===== src/rtl/alu_result_stage_pkg.sv =====
// Shared ALU opcode, branch-condition and flag-index definitions.
// Also holds the per-opcode flag-write and register-write decode.
package alu_result_stage_pkg;

  localparam logic [3:0] OP_ADD = 4'd0;
  localparam logic [3:0] OP_SUB = 4'd1;
  localparam logic [3:0] OP_CMP = 4'd5;
  localparam logic [3:0] OP_RSV7 = 4'd7;
  localparam logic [3:0] OP_SRA = 4'd11;
  localparam logic [3:0] OP_IN = 4'd12;
  localparam logic [3:0] OP_OUT = 4'd13;
  localparam logic [3:0] OP_RSV14 = 4'd14;
  localparam logic [3:0] OP_HLT = 4'd15;

  localparam logic [2:0] BR_BE = 3'd0;
  localparam logic [2:0] BR_BLT = 3'd1;
  localparam logic [2:0] BR_BLE = 3'd2;
  localparam logic [2:0] BR_BNE = 3'd3;
  localparam logic [2:0] BR_ALWAYS = 3'd4;

  localparam int unsigned FLAG_S = 3;
  localparam int unsigned FLAG_Z = 2;
  localparam int unsigned FLAG_C = 1;
  localparam int unsigned FLAG_V = 0;

  // Arithmetic/logic ops 0..11 update flags, except the reserved op 7.
  function automatic logic op_writes_flags(input logic [3:0] op);
    return (op <= OP_SRA) && (op != OP_RSV7);
  endfunction

  function automatic logic op_writes_reg(input logic [3:0] op);
    return !(op inside {OP_CMP, OP_RSV7, OP_OUT, OP_RSV14, OP_HLT});
  endfunction

endpackage


===== src/rtl/branch_cond_eval.sv =====
// Combinational conditional-branch decision from a {S,Z,C,V} flag set.
module branch_cond_eval
  import alu_result_stage_pkg::*;
(
  input  logic [3:0] eval_flags,
  input  logic [2:0] br_cond,
  output logic       taken
);

  logic s, z, v;
  assign s = eval_flags[FLAG_S];
  assign z = eval_flags[FLAG_Z];
  assign v = eval_flags[FLAG_V];

  always_comb begin
    taken = 1'b0;
    case (br_cond)
      BR_BE:     taken = z;
      BR_BLT:    taken = s ^ v;
      BR_BLE:    taken = z | (s ^ v);
      BR_BNE:    taken = ~z;
      BR_ALWAYS: taken = 1'b1;
      default:   taken = 1'b0;
    endcase
  end

endmodule


===== src/rtl/alu_result_stage.sv =====
// ALU result stage: flag register, 2-entry writeback queue, branch
// evaluation with same-cycle flag bypass, and HLT freeze.
module alu_result_stage
  import alu_result_stage_pkg::*;
#(
  parameter int unsigned DATA_W = 16,
  parameter int unsigned RD_W   = 3
) (
  input  logic              clk,
  input  logic              rst_n,
  input  logic              in_valid,
  output logic              in_ready,
  input  logic [3:0]        in_op,
  input  logic [DATA_W-1:0] in_res,
  input  logic              in_s,
  input  logic              in_z,
  input  logic              in_c,
  input  logic              in_v,
  input  logic [RD_W-1:0]   in_rd,
  input  logic              in_we,
  output logic              out_valid,
  input  logic              out_ready,
  output logic [DATA_W-1:0] out_res,
  output logic [RD_W-1:0]   out_rd,
  output logic              out_we,
  output logic              out_halt,
  output logic [3:0]        flags,
  input  logic              br_valid,
  input  logic [2:0]        br_cond,
  output logic              br_taken,
  output logic              br_done,
  output logic              halted
);

  typedef enum logic [0:0] {StRun, StHalt} state_e;

  state_e            state_q;
  logic [DATA_W-1:0] res_q [2];
  logic [RD_W-1:0]   rd_q [2];
  logic [1:0]        we_q, halt_q;
  logic              wr_ptr_q, rd_ptr_q;
  logic [1:0]        count_q;
  logic [3:0]        flags_q;
  logic              br_taken_q, br_done_q;

  logic       accept, pop, flag_wr, cond_taken;
  logic [3:0] in_flags, eval_flags;

  // in_ready depends only on registers so upstream sees no comb path.
  assign in_ready  = (count_q != 2'd2) && (state_q == StRun);
  assign accept    = in_valid & in_ready;
  assign out_valid = (count_q != 2'd0);
  assign pop       = out_valid & out_ready;
  assign in_flags  = {in_s, in_z, in_c, in_v};
  assign flag_wr   = accept & op_writes_flags(in_op);
  assign eval_flags = flag_wr ? in_flags : flags_q;

  assign out_res  = res_q[rd_ptr_q];
  assign out_rd   = rd_q[rd_ptr_q];
  assign out_we   = we_q[rd_ptr_q];
  assign out_halt = halt_q[rd_ptr_q];
  assign flags    = flags_q;
  assign br_taken = br_taken_q;
  assign br_done  = br_done_q;
  assign halted   = (state_q == StHalt);

  branch_cond_eval u_branch_cond_eval (
    .eval_flags (eval_flags),
    .br_cond    (br_cond),
    .taken      (cond_taken)
  );

  always_ff @(posedge clk or negedge rst_n) begin
    if (!rst_n) begin
      for (int i = 0; i < 2; i++) begin
        res_q[i] <= '0;
        rd_q[i]  <= '0;
      end
      we_q     <= '0;
      halt_q   <= '0;
      wr_ptr_q <= 1'b0;
      rd_ptr_q <= 1'b0;
      count_q  <= 2'd0;
    end else begin
      if (accept) begin
        res_q[wr_ptr_q]  <= in_res;
        rd_q[wr_ptr_q]   <= in_rd;
        we_q[wr_ptr_q]   <= in_we & op_writes_reg(in_op);
        halt_q[wr_ptr_q] <= (in_op == OP_HLT);
        wr_ptr_q         <= ~wr_ptr_q;
      end
      if (pop) begin
        rd_ptr_q <= ~rd_ptr_q;
      end
      if (accept && !pop) begin
        count_q <= count_q + 2'd1;
      end else if (!accept && pop) begin
        count_q <= count_q - 2'd1;
      end
    end
  end

  always_ff @(posedge clk or negedge rst_n) begin
    if (!rst_n) begin
      flags_q    <= 4'd0;
      br_taken_q <= 1'b0;
      br_done_q  <= 1'b0;
    end else begin
      if (flag_wr) begin
        flags_q <= in_flags;
      end
      br_done_q  <= br_valid;
      br_taken_q <= br_valid && (state_q == StRun) && cond_taken;
    end
  end

  always_ff @(posedge clk or negedge rst_n) begin
    if (!rst_n) begin
      state_q <= StRun;
    end else begin
      case (state_q)
        StRun:   if (accept && (in_op == OP_HLT)) state_q <= StHalt;
        StHalt:  state_q <= StHalt;
        default: state_q <= StRun;
      endcase
    end
  end

endmodule


===== config.mk =====
export PLATFORM = asap7
export DESIGN_NAME = alu_result_stage
export DESIGN_NICKNAME = d
export VERILOG_FILES = /design/src/rtl/alu_result_stage_pkg.sv /design/src/rtl/branch_cond_eval.sv /design/src/rtl/alu_result_stage.sv
export SDC_FILE = /design/constraint.sdc
export NUM_CORES = 1
export LEC_CHECK = 0
export BUFFER_PORTS_ARGS = -buffer_cell BUFx2_ASAP7_75t_R
export CAP_MARGIN = 0
export CORE_ASPECT_RATIO = 0.75
export CORE_UTILIZATION = 25
export CORNER = TC
export CTS_BUF_LIST = BUFx2_ASAP7_75t_R
export DETAILED_ROUTE_END_ITERATION = 8
export PLACE_DENSITY = 0.48
export REMOVE_ABC_BUFFERS = 1
export SYNTH_ARGS = -nofsm -noshare
export SYNTH_HDL_FRONTEND = slang
export SYNTH_SLANG_ARGS = --single-unit

===== constraint.sdc =====
# times in ps, capacitances in fF
create_clock -name clk -period 640 [get_ports clk]
set_clock_uncertainty 20 [all_clocks]
set_input_delay 0 -clock clk [delete_from_list [all_inputs] [get_ports clk]]
set_output_delay 0 -clock clk [all_outputs]
set_load 2 [all_outputs]

==> impl_metrics.py, run 1 <==
metrics = {
    "worst_setup_path": {
        "path_max_fanout": 27,
        "arrival_ps": 406,
        "startpoint": "halted",
        "rr_startpoint": "halted",
        "end_kind": "flop",
        "crit_path_start_kind": "flop",
        "cp.required_ps": 666,
        "critPathKind": "reg -> reg",
    },
    "floorplanning": {
        "dieArea_um2": 213,
        "row_count": 40,
        "fp.dieH_um": 12.9,
        "core_um2": 156,
        "io_pins": 66,
        "dieWidth_um": 16.5,
        "initial_core_util_pct": 25.3,
    },
    "drt": {
        "drt_iter0_markers": 35,
        "vias": 3472,
        "route.detailed.drc": 0,
        "avgViaCountPerCell": 5.54,
        "drtPass1Iterations": 3,
        "drtAntennaViolNets": 0,
        "wl_per_cell_um": 1.50,
        "wirelength_um": 941,
    },
    "cells_and_area": {
        "fillCellCount": 819,
        "antennaDiodeCount": 0,
        "seqCellArea_um2": 20.1,
        "layout.nets": 582,
        "area_growth_pct": 51.8,
        "final_layout_size_suffix_gt1_share_pct": 50.8,
        "multiInputGateArea_um2": 16.3,
        "finalInstanceArea_um2": 60.0,
    },
    "global_route": {
        "grt_pass1_vias": 3145,
        "grt_use_total_pct": 5.30,
        "overflow": 0,
        "grt_max_degree": 54,
        "grt_first_pass_wirelength_um": 1430,
    },
    "sta": {
        "final.min_clock_period_ps": 380,
        "setup_ws_ps": 260,
        "setup_viol": 0,
        "fin_crit_sh_pct": 59.3,
        "hold_slack_ps": 3.70,
        "timing.fmax_mhz": 2630,
        "tns_ps": 0,
        "maxSlewHeadroom_pct": 41.7,
        "slew_viol_final": 0,
        "rsz0062_at_grt": "false",
        "tightest_slew_ps": 187,
        "hold_violations": 0,
    },
    "synth": {
        "synth_cells": 277,
        "ys_top_cells_by_area": "DFFASRHQNx1, AO21x1, OA21x2, NAND2x1, NOR2x1",
        "ys_warn_count": 1,
        "synth-seq-cells": 53,
        "synth_top_area_share_pct": 50.8,
        "syn_avg_cell_area_um2": 0.143,
        "syn_area_um2": 39.5,
        "synth_seq_area_share_pct": 50.8,
        "synth.largest_area_cell": "DFFASRHQNx1",
        "ys_types": 27,
    },
    "cts": {
        "cts.path.max_buffers": 2,
        "cts_tree": "built",
        "htreeDepth": 2,
        "clock-sinks": 53,
        "cts_buffers": 5,
        "clock-root-buffer": "BUFx2",
        "clock_latency_ps": 62,
        "cts.clk_slew.worst_paths_ps": 50,
        "cts_resized": 0,
    },
    "flow_run": {
        "maxCapViolations": 0,
    },
    "placement": {
        "pre_cts_slack_ps": 269,
        "gp_congestion": 0.547,
        "io_buffers": 65,
        "postPlaceCellArea_um2": 47.4,
        "dpl.hpwl_um": 581,
    },
    "hold_path": {
        "hold_class": "in -> async",
    },
    "power_and_ir_drop": {
        "powerDensity_nw_per_um2": 8990,
        "ir_worst_vdd_mv": 1.92,
        "total_power_mw": 0.539,
        "p_leak_nw": 40.3,
    },
    "outcome": {
        "status": "complete, no violations",
    },
}
-- cells in the final DEF (no fill, tap or decap), types with 2 or more instances in the layout --
cell / count
BUFx2: 231
DFFASRHQNx1: 53
TIEHIx1: 53
AO21x1: 46
INVx1: 36
NAND2x1: 28
OA21x2: 27
NOR2x1: 22
AND3x1: 20
XNOR2x2: 5
AND5x1: 4
OA211x2: 2
OAI21x1: 2
OR4x2: 2
-- per-layer routing --
layer / part of all wire, % / GRT usage [%] / up-vias / wire length [um]
M7: 0 / 0 / - / 0
M6: 0 / 0 / 0 / 0
M5: 4.9 / 1.99 / 0 / 46
M4: 8.2 / 2.62 / 52 / 77
M3: 46 / 9.57 / 150 / 435
M2: 40 / 12.0 / 1883 / 381
M1: - / - / 1387 / -
-- power by group --
part | total (mW) | switching (mW) | leakage (nW) | internal [mW]
clock | 0.0444 | 0.0340 | 0.648 | 0.0104
combinational | 0.300 | 0.134 | 30.6 | 0.166
sequential | 0.195 | 0.0378 | 9.08 | 0.157
total | 0.539 | 0.206 | 40.3 | 0.333
-- flip-flops by register name, summed over array words and instances, names as in the netlist, 2 cells and up --
name     flops
flags        4
rd_q         6
we_q         2
halt_q       2
res_q       32
count_q      2
-- kinds of logic (layout without fill, tap and decap cells) --
| family | Yosys count | after routing | share of synthesized area [%] |
|---|---|---|---|
| AO/OA/AOI/OAI | 81 | 81 | 19.8 |
| flip-flops | 53 | 53 | 50.8 |
| other | 1 | 53 | 0.111 |
| buffers and inverters | 54 | 272 | 7.79 |
| XOR/XNOR | 6 | 6 | 2.44 |
| AND/OR/NAND/NOR | 82 | 82 | 19.0 |
-- cells in the mapped netlist --
library cell,count
XOR2x2,1
AND2x4,1
AND2x2,1
AOI211x1,1
NOR2x1,22
OR2x2,1
BUFx3,3
AOI21x1,1
AND4x2,1
AO21x1,46
OA211x2,2
NAND2x1,28
OA21x2,27
AO221x1,1
OAI21x1,2
DFFASRHQNx1,53
AND4x1,1
BUFx6f,2
NAND2x2,1
AND3x1,20
OR4x2,2
XNOR2x2,5
INVx1,36
TIEHIx1,1
AOI22x1,1
AND5x1,4
BUFx2,13
-- cell type report --
cell class	count	area share [%]
Inverter	36	2.63
Clock inverter	3	0.438
Sequential cell	53	33.5
Timing Repair Buffer	228	27.9
Tie cell	53	3.86
Tap cell	80	3.89
Multi-Input combinational cell	169	27.2
Clock buffer	5	0.608
-- repair_timing --
item,in CTS,in global routing
setup buffers,0,0
hold buffers,102,60
endpoints found under the hold margin,105,80
-- final timing paths --
kind	endpoint	slack, ps	cells after the start
worst max-delay path	res_q[13]	260	3
min in group clk	res_q[8]	8	7
worst max register to register	res_q[13]	260	3
worst min-delay path	halt_q[1]	4	7
worst min register to register	halt_q[1]	48	2
max in group asynchronous	res_q[3]	498	8
-- worst max-delay path, cell delays in order, from the launching register on --
cell and delay [ps]:
DFFASRHQNx1 99, OA211x2 95, NAND2x1 97, OA21x2 45
-- per-stage QoR --
| stage | util (%) | instances |
|---|---|---|
| after floorplan | - | 311 |
| after global placement | 30.4 | 457 |
| after detailed placement | 30.4 | 457 |
| after CTS | 35.5 | 567 |
| after global routing | 38.4 | 627 |
| final | 38.4 | 627 |
Note: power is estimated with default switching activity, not from simulation.
==> inputs of run 2 (changes only) <==
==> constraint.sdc (replaced) <==
# times in ps, capacitances in fF
create_clock -name clk -period 380 [get_ports clk]
set_clock_uncertainty 20 [all_clocks]
set_input_delay 0 -clock clk [delete_from_list [all_inputs] [get_ports clk]]
set_output_delay 0 -clock clk [all_outputs]
set_load 2 [all_outputs]
==> impl_metrics.py, run 2 (synthesis results as in run 1) <==
metrics = {
    "outcome": {
        "status": "complete, no violations",
    },
    "drt": {
        "route.detailed.drc": 0,
        "wl_per_cell_um": 1.52,
        "drtAntennaViolNets": 0,
        "vias": 3399,
        "drt_iter0_markers": 86,
        "drtPass1Iterations": 3,
        "wirelength_um": 948,
        "avgViaCountPerCell": 5.44,
    },
    "hold_path": {
        "hold_class": "in -> async",
    },
    "global_route": {
        "grt_max_degree": 54,
        "grt_pass1_vias": 3189,
        "overflow": 0,
        "grt_first_pass_wirelength_um": 1440,
        "grt_use_total_pct": 5.35,
    },
    "cells_and_area": {
        "layout.nets": 580,
        "multiInputGateArea_um2": 16.3,
        "layout_commonest_cell": "BUFx2",
        "largest_reg_flops": 32,
        "area_growth_pct": 51.6,
        "top_register": "res_q",
        "fillCellCount": 820,
        "final_util_pct": 38.3,
        "layout_common_cells": "BUFx2, DFFASRHQNx1, TIEHIx1, AO21x1, INVx1",
        "antennaDiodeCount": 0,
        "final_layout_size_suffix_gt1_share_pct": 50.6,
        "seqCellArea_um2": 20.1,
    },
    "sta": {
        "rsz0062_at_grt": "false",
        "final.min_clock_period_ps": 346,
        "setup_ws_ps": 33.9,
        "hold_slack_ps": 3.60,
        "hold_violations": 0,
        "maxSlewHeadroom_pct": 49.4,
        "timing.fmax_mhz": 2890,
        "slew_viol_final": 0,
        "setup_viol": 0,
        "tightest_slew_ps": 162,
        "tns_ps": 0,
        "fin_crit_sh_pct": 91.1,
    },
    "worst_setup_path": {
        "critPathKind": "reg -> reg",
        "arrival_ps": 372,
        "rrSetupSlack_ps": 34,
        "crit_path_start_kind": "flop",
        "path_delay_family": "compound AO/OA/AOI/OAI gates",
        "slowest_delay_ps": 89,
        "reg2reg_depth": 5,
        "path_cells": "INVx1 > OA211x2 > AND2x4 > AO21x1 > BUFx2",
        "worstReg2RegEnd": "res_q[28]",
        "rr_startpoint": "count_q[0]",
        "cp.required_ps": 406,
        "path_max_fanout": 42,
        "slowest_stage": "DFFASRHQNx1",
        "crit_buf_inv": 2,
        "end_kind": "flop",
    },
    "floorplanning": {
        "io_pins": 66,
        "dieWidth_um": 16.5,
        "core_um2": 156,
        "fp.dieH_um": 12.9,
        "initial_core_util_pct": 25.3,
        "dieArea_um2": 213,
        "row_count": 40,
    },
    "flow_run": {
        "maxCapViolations": 0,
    },
    "cts": {
        "cts_buffers": 5,
        "cts.clk_slew.worst_paths_ps": 48,
        "cts_resized": 0,
        "hold_buffers": 102,
        "clock_latency_ps": 62,
        "cts_setup_buffers": 0,
        "clock-root-buffer": "BUFx2",
        "htreeDepth": 2,
        "clock-sinks": 53,
        "cts_tree": "built",
        "cts.path.max_buffers": 2,
    },
    "placement": {
        "pre_cts_slack_ps": 66.6,
        "gp_congestion": 0.535,
        "dpl.hpwl_um": 593,
        "io_buffers": 65,
    },
    "power_and_ir_drop": {
        "total_power_mw": 0.907,
        "p_leak_nw": 40.4,
        "powerDensity_nw_per_um2": 15100,
        "ir_worst_vdd_mv": 3.80,
    },
}
run 2: cell types whose count changed in the layout (fill, tap and decap cells not counted), sizes merged:
cell,before,now
BUF,233,231
run 2: worst max-delay path by stage:
| stage | startpoint | end | slack (ps) | cells after the start |
|---|---|---|---|---|
| detailed placement | halted | res_q[12] | 67 | 4 |
| CTS | count_q[0] | res_q[21] | 44 | 5 |
| finish | count_q[0] | res_q[28] | 34 | 5 |
| floorplan | halted | rd_q[1] | 57 | 3 |
| global placement | count_q[0] | res_q[25] | 69 | 5 |
| global route | count_q[0] | res_q[20] | 24 | 6 |
run 2: routing by layer:
layer / up-vias / wire (um) / track usage, %
M1: 1383 / - / -
M2: 1831 / 412 / 12.7
M3: 132 / 434 / 9.83
M4: 53 / 58 / 2.01
M5: 0 / 42 / 1.89
M6: 0 / 0 / 0
M7: - / 0 / 0
run 2: final cells by class:
type | instances | area share (%)
inverter | 36 | 2.63
clock inverter | 3 | 0.341
clock buffer | 5 | 0.609
timing repair buffer | 226 | 27.9
tap | 80 | 3.89
multi-input combinational | 169 | 27.2
sequential | 53 | 33.5
tie | 53 | 3.87
run 2: report_power, final:
group	internal [mW]	total (mW)	switching (mW)
clock network	0.0163	0.0717	0.0554
logic	0.281	0.519	0.238
registers	0.265	0.316	0.0518
run 2: worst min-delay path, delay by kind of cell:
family / cells / cell delay [ps]
buffers and inverters: 7 / 119
run 2: per-stage QoR:
stage,area (um2),instances
floorplan,40.3,311
global placement,47.9,461
detailed placement,47.9,461
CTS,55.9,571
global route,59.9,625
finish,59.9,625
==> inputs of run 3 (changes only) <==
--- a/config.mk
+++ b/config.mk
@@ -12,6 +12,7 @@
 export CORNER = TC
 export CTS_BUF_LIST = BUFx2_ASAP7_75t_R
 export DETAILED_ROUTE_END_ITERATION = 8
+export GPL_TIMING_DRIVEN = 0
 export PLACE_DENSITY = 0.48
 export REMOVE_ABC_BUFFERS = 1
 export SYNTH_ARGS = -nofsm -noshare
==> impl_metrics.py, run 3 (synthesis results as in run 1) <==
metrics = {
    "sta": {
        "slew_viol_final": 0,
        "tns_ps": 0,
        "maxSlewHeadroom_pct": 38.9,
        "final.min_clock_period_ps": 368,
        "timing.fmax_mhz": 2720,
        "rsz0062_at_grt": "false",
        "tightest_slew_ps": 195,
        "fin_crit_sh_pct": 96.8,
        "setup_ws_ps": 12.1,
        "hold_slack_ps": 5.56,
        "setup_viol": 0,
        "hold_violations": 0,
    },
    "global_route": {
        "busiest_layer": "M2",
        "use_m4_pct": 2.03,
        "grt_pass1_vias": 3243,
        "m2_usage_pct": 11.7,
        "grt_use_total_pct": 5.26,
        "grt_first_pass_wirelength_um": 1430,
        "grt_max_degree": 54,
        "overflow": 0,
        "grtUsagem3_pct": 10.2,
    },
    "drt": {
        "drtPass1Iterations": 3,
        "wirelength_um": 933,
        "vias": 3497,
        "route.detailed.drc": 0,
        "wl_m2_um": 372,
        "dr_wl_m3_um": 450,
        "drtAntennaViolNets": 0,
        "avgViaCountPerCell": 5.59,
        "drt_iter0_markers": 58,
        "wl_m4_um": 67,
        "wl_per_cell_um": 1.49,
    },
    "worst_setup_path": {
        "critPathKind": "reg -> reg",
        "rrSetupSlack_ps": 12,
        "startpoint": "count_q[0]",
        "end_kind": "flop",
        "crit_path_start_kind": "flop",
        "reg2reg_depth": 5,
        "arrival_ps": 408,
        "cp.required_ps": 420,
        "path_max_fanout": 42,
        "worstReg2RegEnd": "res_q[18]",
        "rr_startpoint": "count_q[0]",
    },
    "cells_and_area": {
        "fin_cells": 626,
        "multiInputGateArea_um2": 16.4,
        "layout_common_cells": "BUFx2, DFFASRHQNx1, TIEHIx1, AO21x1, INVx1",
        "fillCellCount": 805,
        "finalInstanceArea_um2": 60.2,
        "layout_commonest_cell": "BUFx2",
        "antennaDiodeCount": 0,
        "area_growth_pct": 52.3,
        "top_register": "res_q",
        "final_util_pct": 38.5,
        "layout.nets": 581,
        "final_layout_size_suffix_gt1_share_pct": 50.9,
        "seqCellArea_um2": 20.1,
        "largest_reg_flops": 32,
    },
    "floorplanning": {
        "core_um2": 156,
        "dieArea_um2": 213,
        "row_count": 40,
        "initial_core_util_pct": 25.3,
        "dieWidth_um": 16.5,
        "fp.dieH_um": 12.9,
        "io_pins": 66,
    },
    "cts": {
        "cts_buffers": 5,
        "clock-root-buffer": "BUFx2",
        "htreeDepth": 2,
        "clock_latency_ps": 61,
        "cts_tree": "built",
        "cts.clk_slew.worst_paths_ps": 47,
        "clock-sinks": 53,
        "cts.path.max_buffers": 2,
    },
    "placement": {
        "dpl.hpwl_um": 551,
        "postPlaceCellArea_um2": 47.9,
        "gp_congestion": 0.514,
        "io_buffers": 65,
        "pre_cts_slack_ps": -10.0,
        "placed_cells": 459,
    },
    "outcome": {
        "status": "complete, no violations",
    },
    "power_and_ir_drop": {
        "total_power_mw": 0.883,
        "powerDensity_nw_per_um2": 14700,
        "ir_worst_vdd_mv": 3.18,
        "p_leak_nw": 40.5,
    },
    "flow_run": {
        "maxCapViolations": 0,
    },
    "hold_path": {
        "hold_class": "in -> async",
    },
}
==> run 3: critical path, cell delays in order, from the launching register on <==
cell         delay (ps)
DFFASRHQNx1          91
INVx1                33
OA211x2              84
AND2x4               74
NOR2x1               23
AO21x1               25
==> run 3: report_power, final <==
group	leakage, nW	switching, mW	internal (mW)
registers	9.08	0.0573	0.264
clock network	0.512	0.0538	0.0175
logic	31.0	0.227	0.263
total	40.5	0.338	0.545
==> run 3: area by class of cell <==
cell class                      count  area share, %
Clock buffer                        6          0.727
Multi-Input combinational cell    169           27.2
Clock inverter                      2          0.194
Inverter                           36           2.62
Timing Repair Buffer              227           28.1
Tie cell                           53           3.85
Tap cell                           80           3.88
Sequential cell                    53           33.4
==> run 3: repair_timing <==
item                                    CTS  global route
hold endpoints to repair                105            74
hold buffers                            102            57
setup buffers                             0             0
gates resized for setup                   1             0
endpoints found under the setup margin   21             0
==> run 3: per-layer routing <==
metal  part of all wire [%]  up-vias
M7                        0        -
M6                        0        0
M5                      4.6        0
M4                      7.2       50
M3                       48      167
M2                       40     1895
M1                        -     1385
==> run 3: worst max-delay path by stage <==
stage	endpoint	cells past startpoint
floorplan	rd_q[1]	3
global placement	res_q[13]	3
detailed placement	res_q[13]	3
CTS	res_q[20]	4
global route	res_q[28]	5
finish	res_q[18]	5
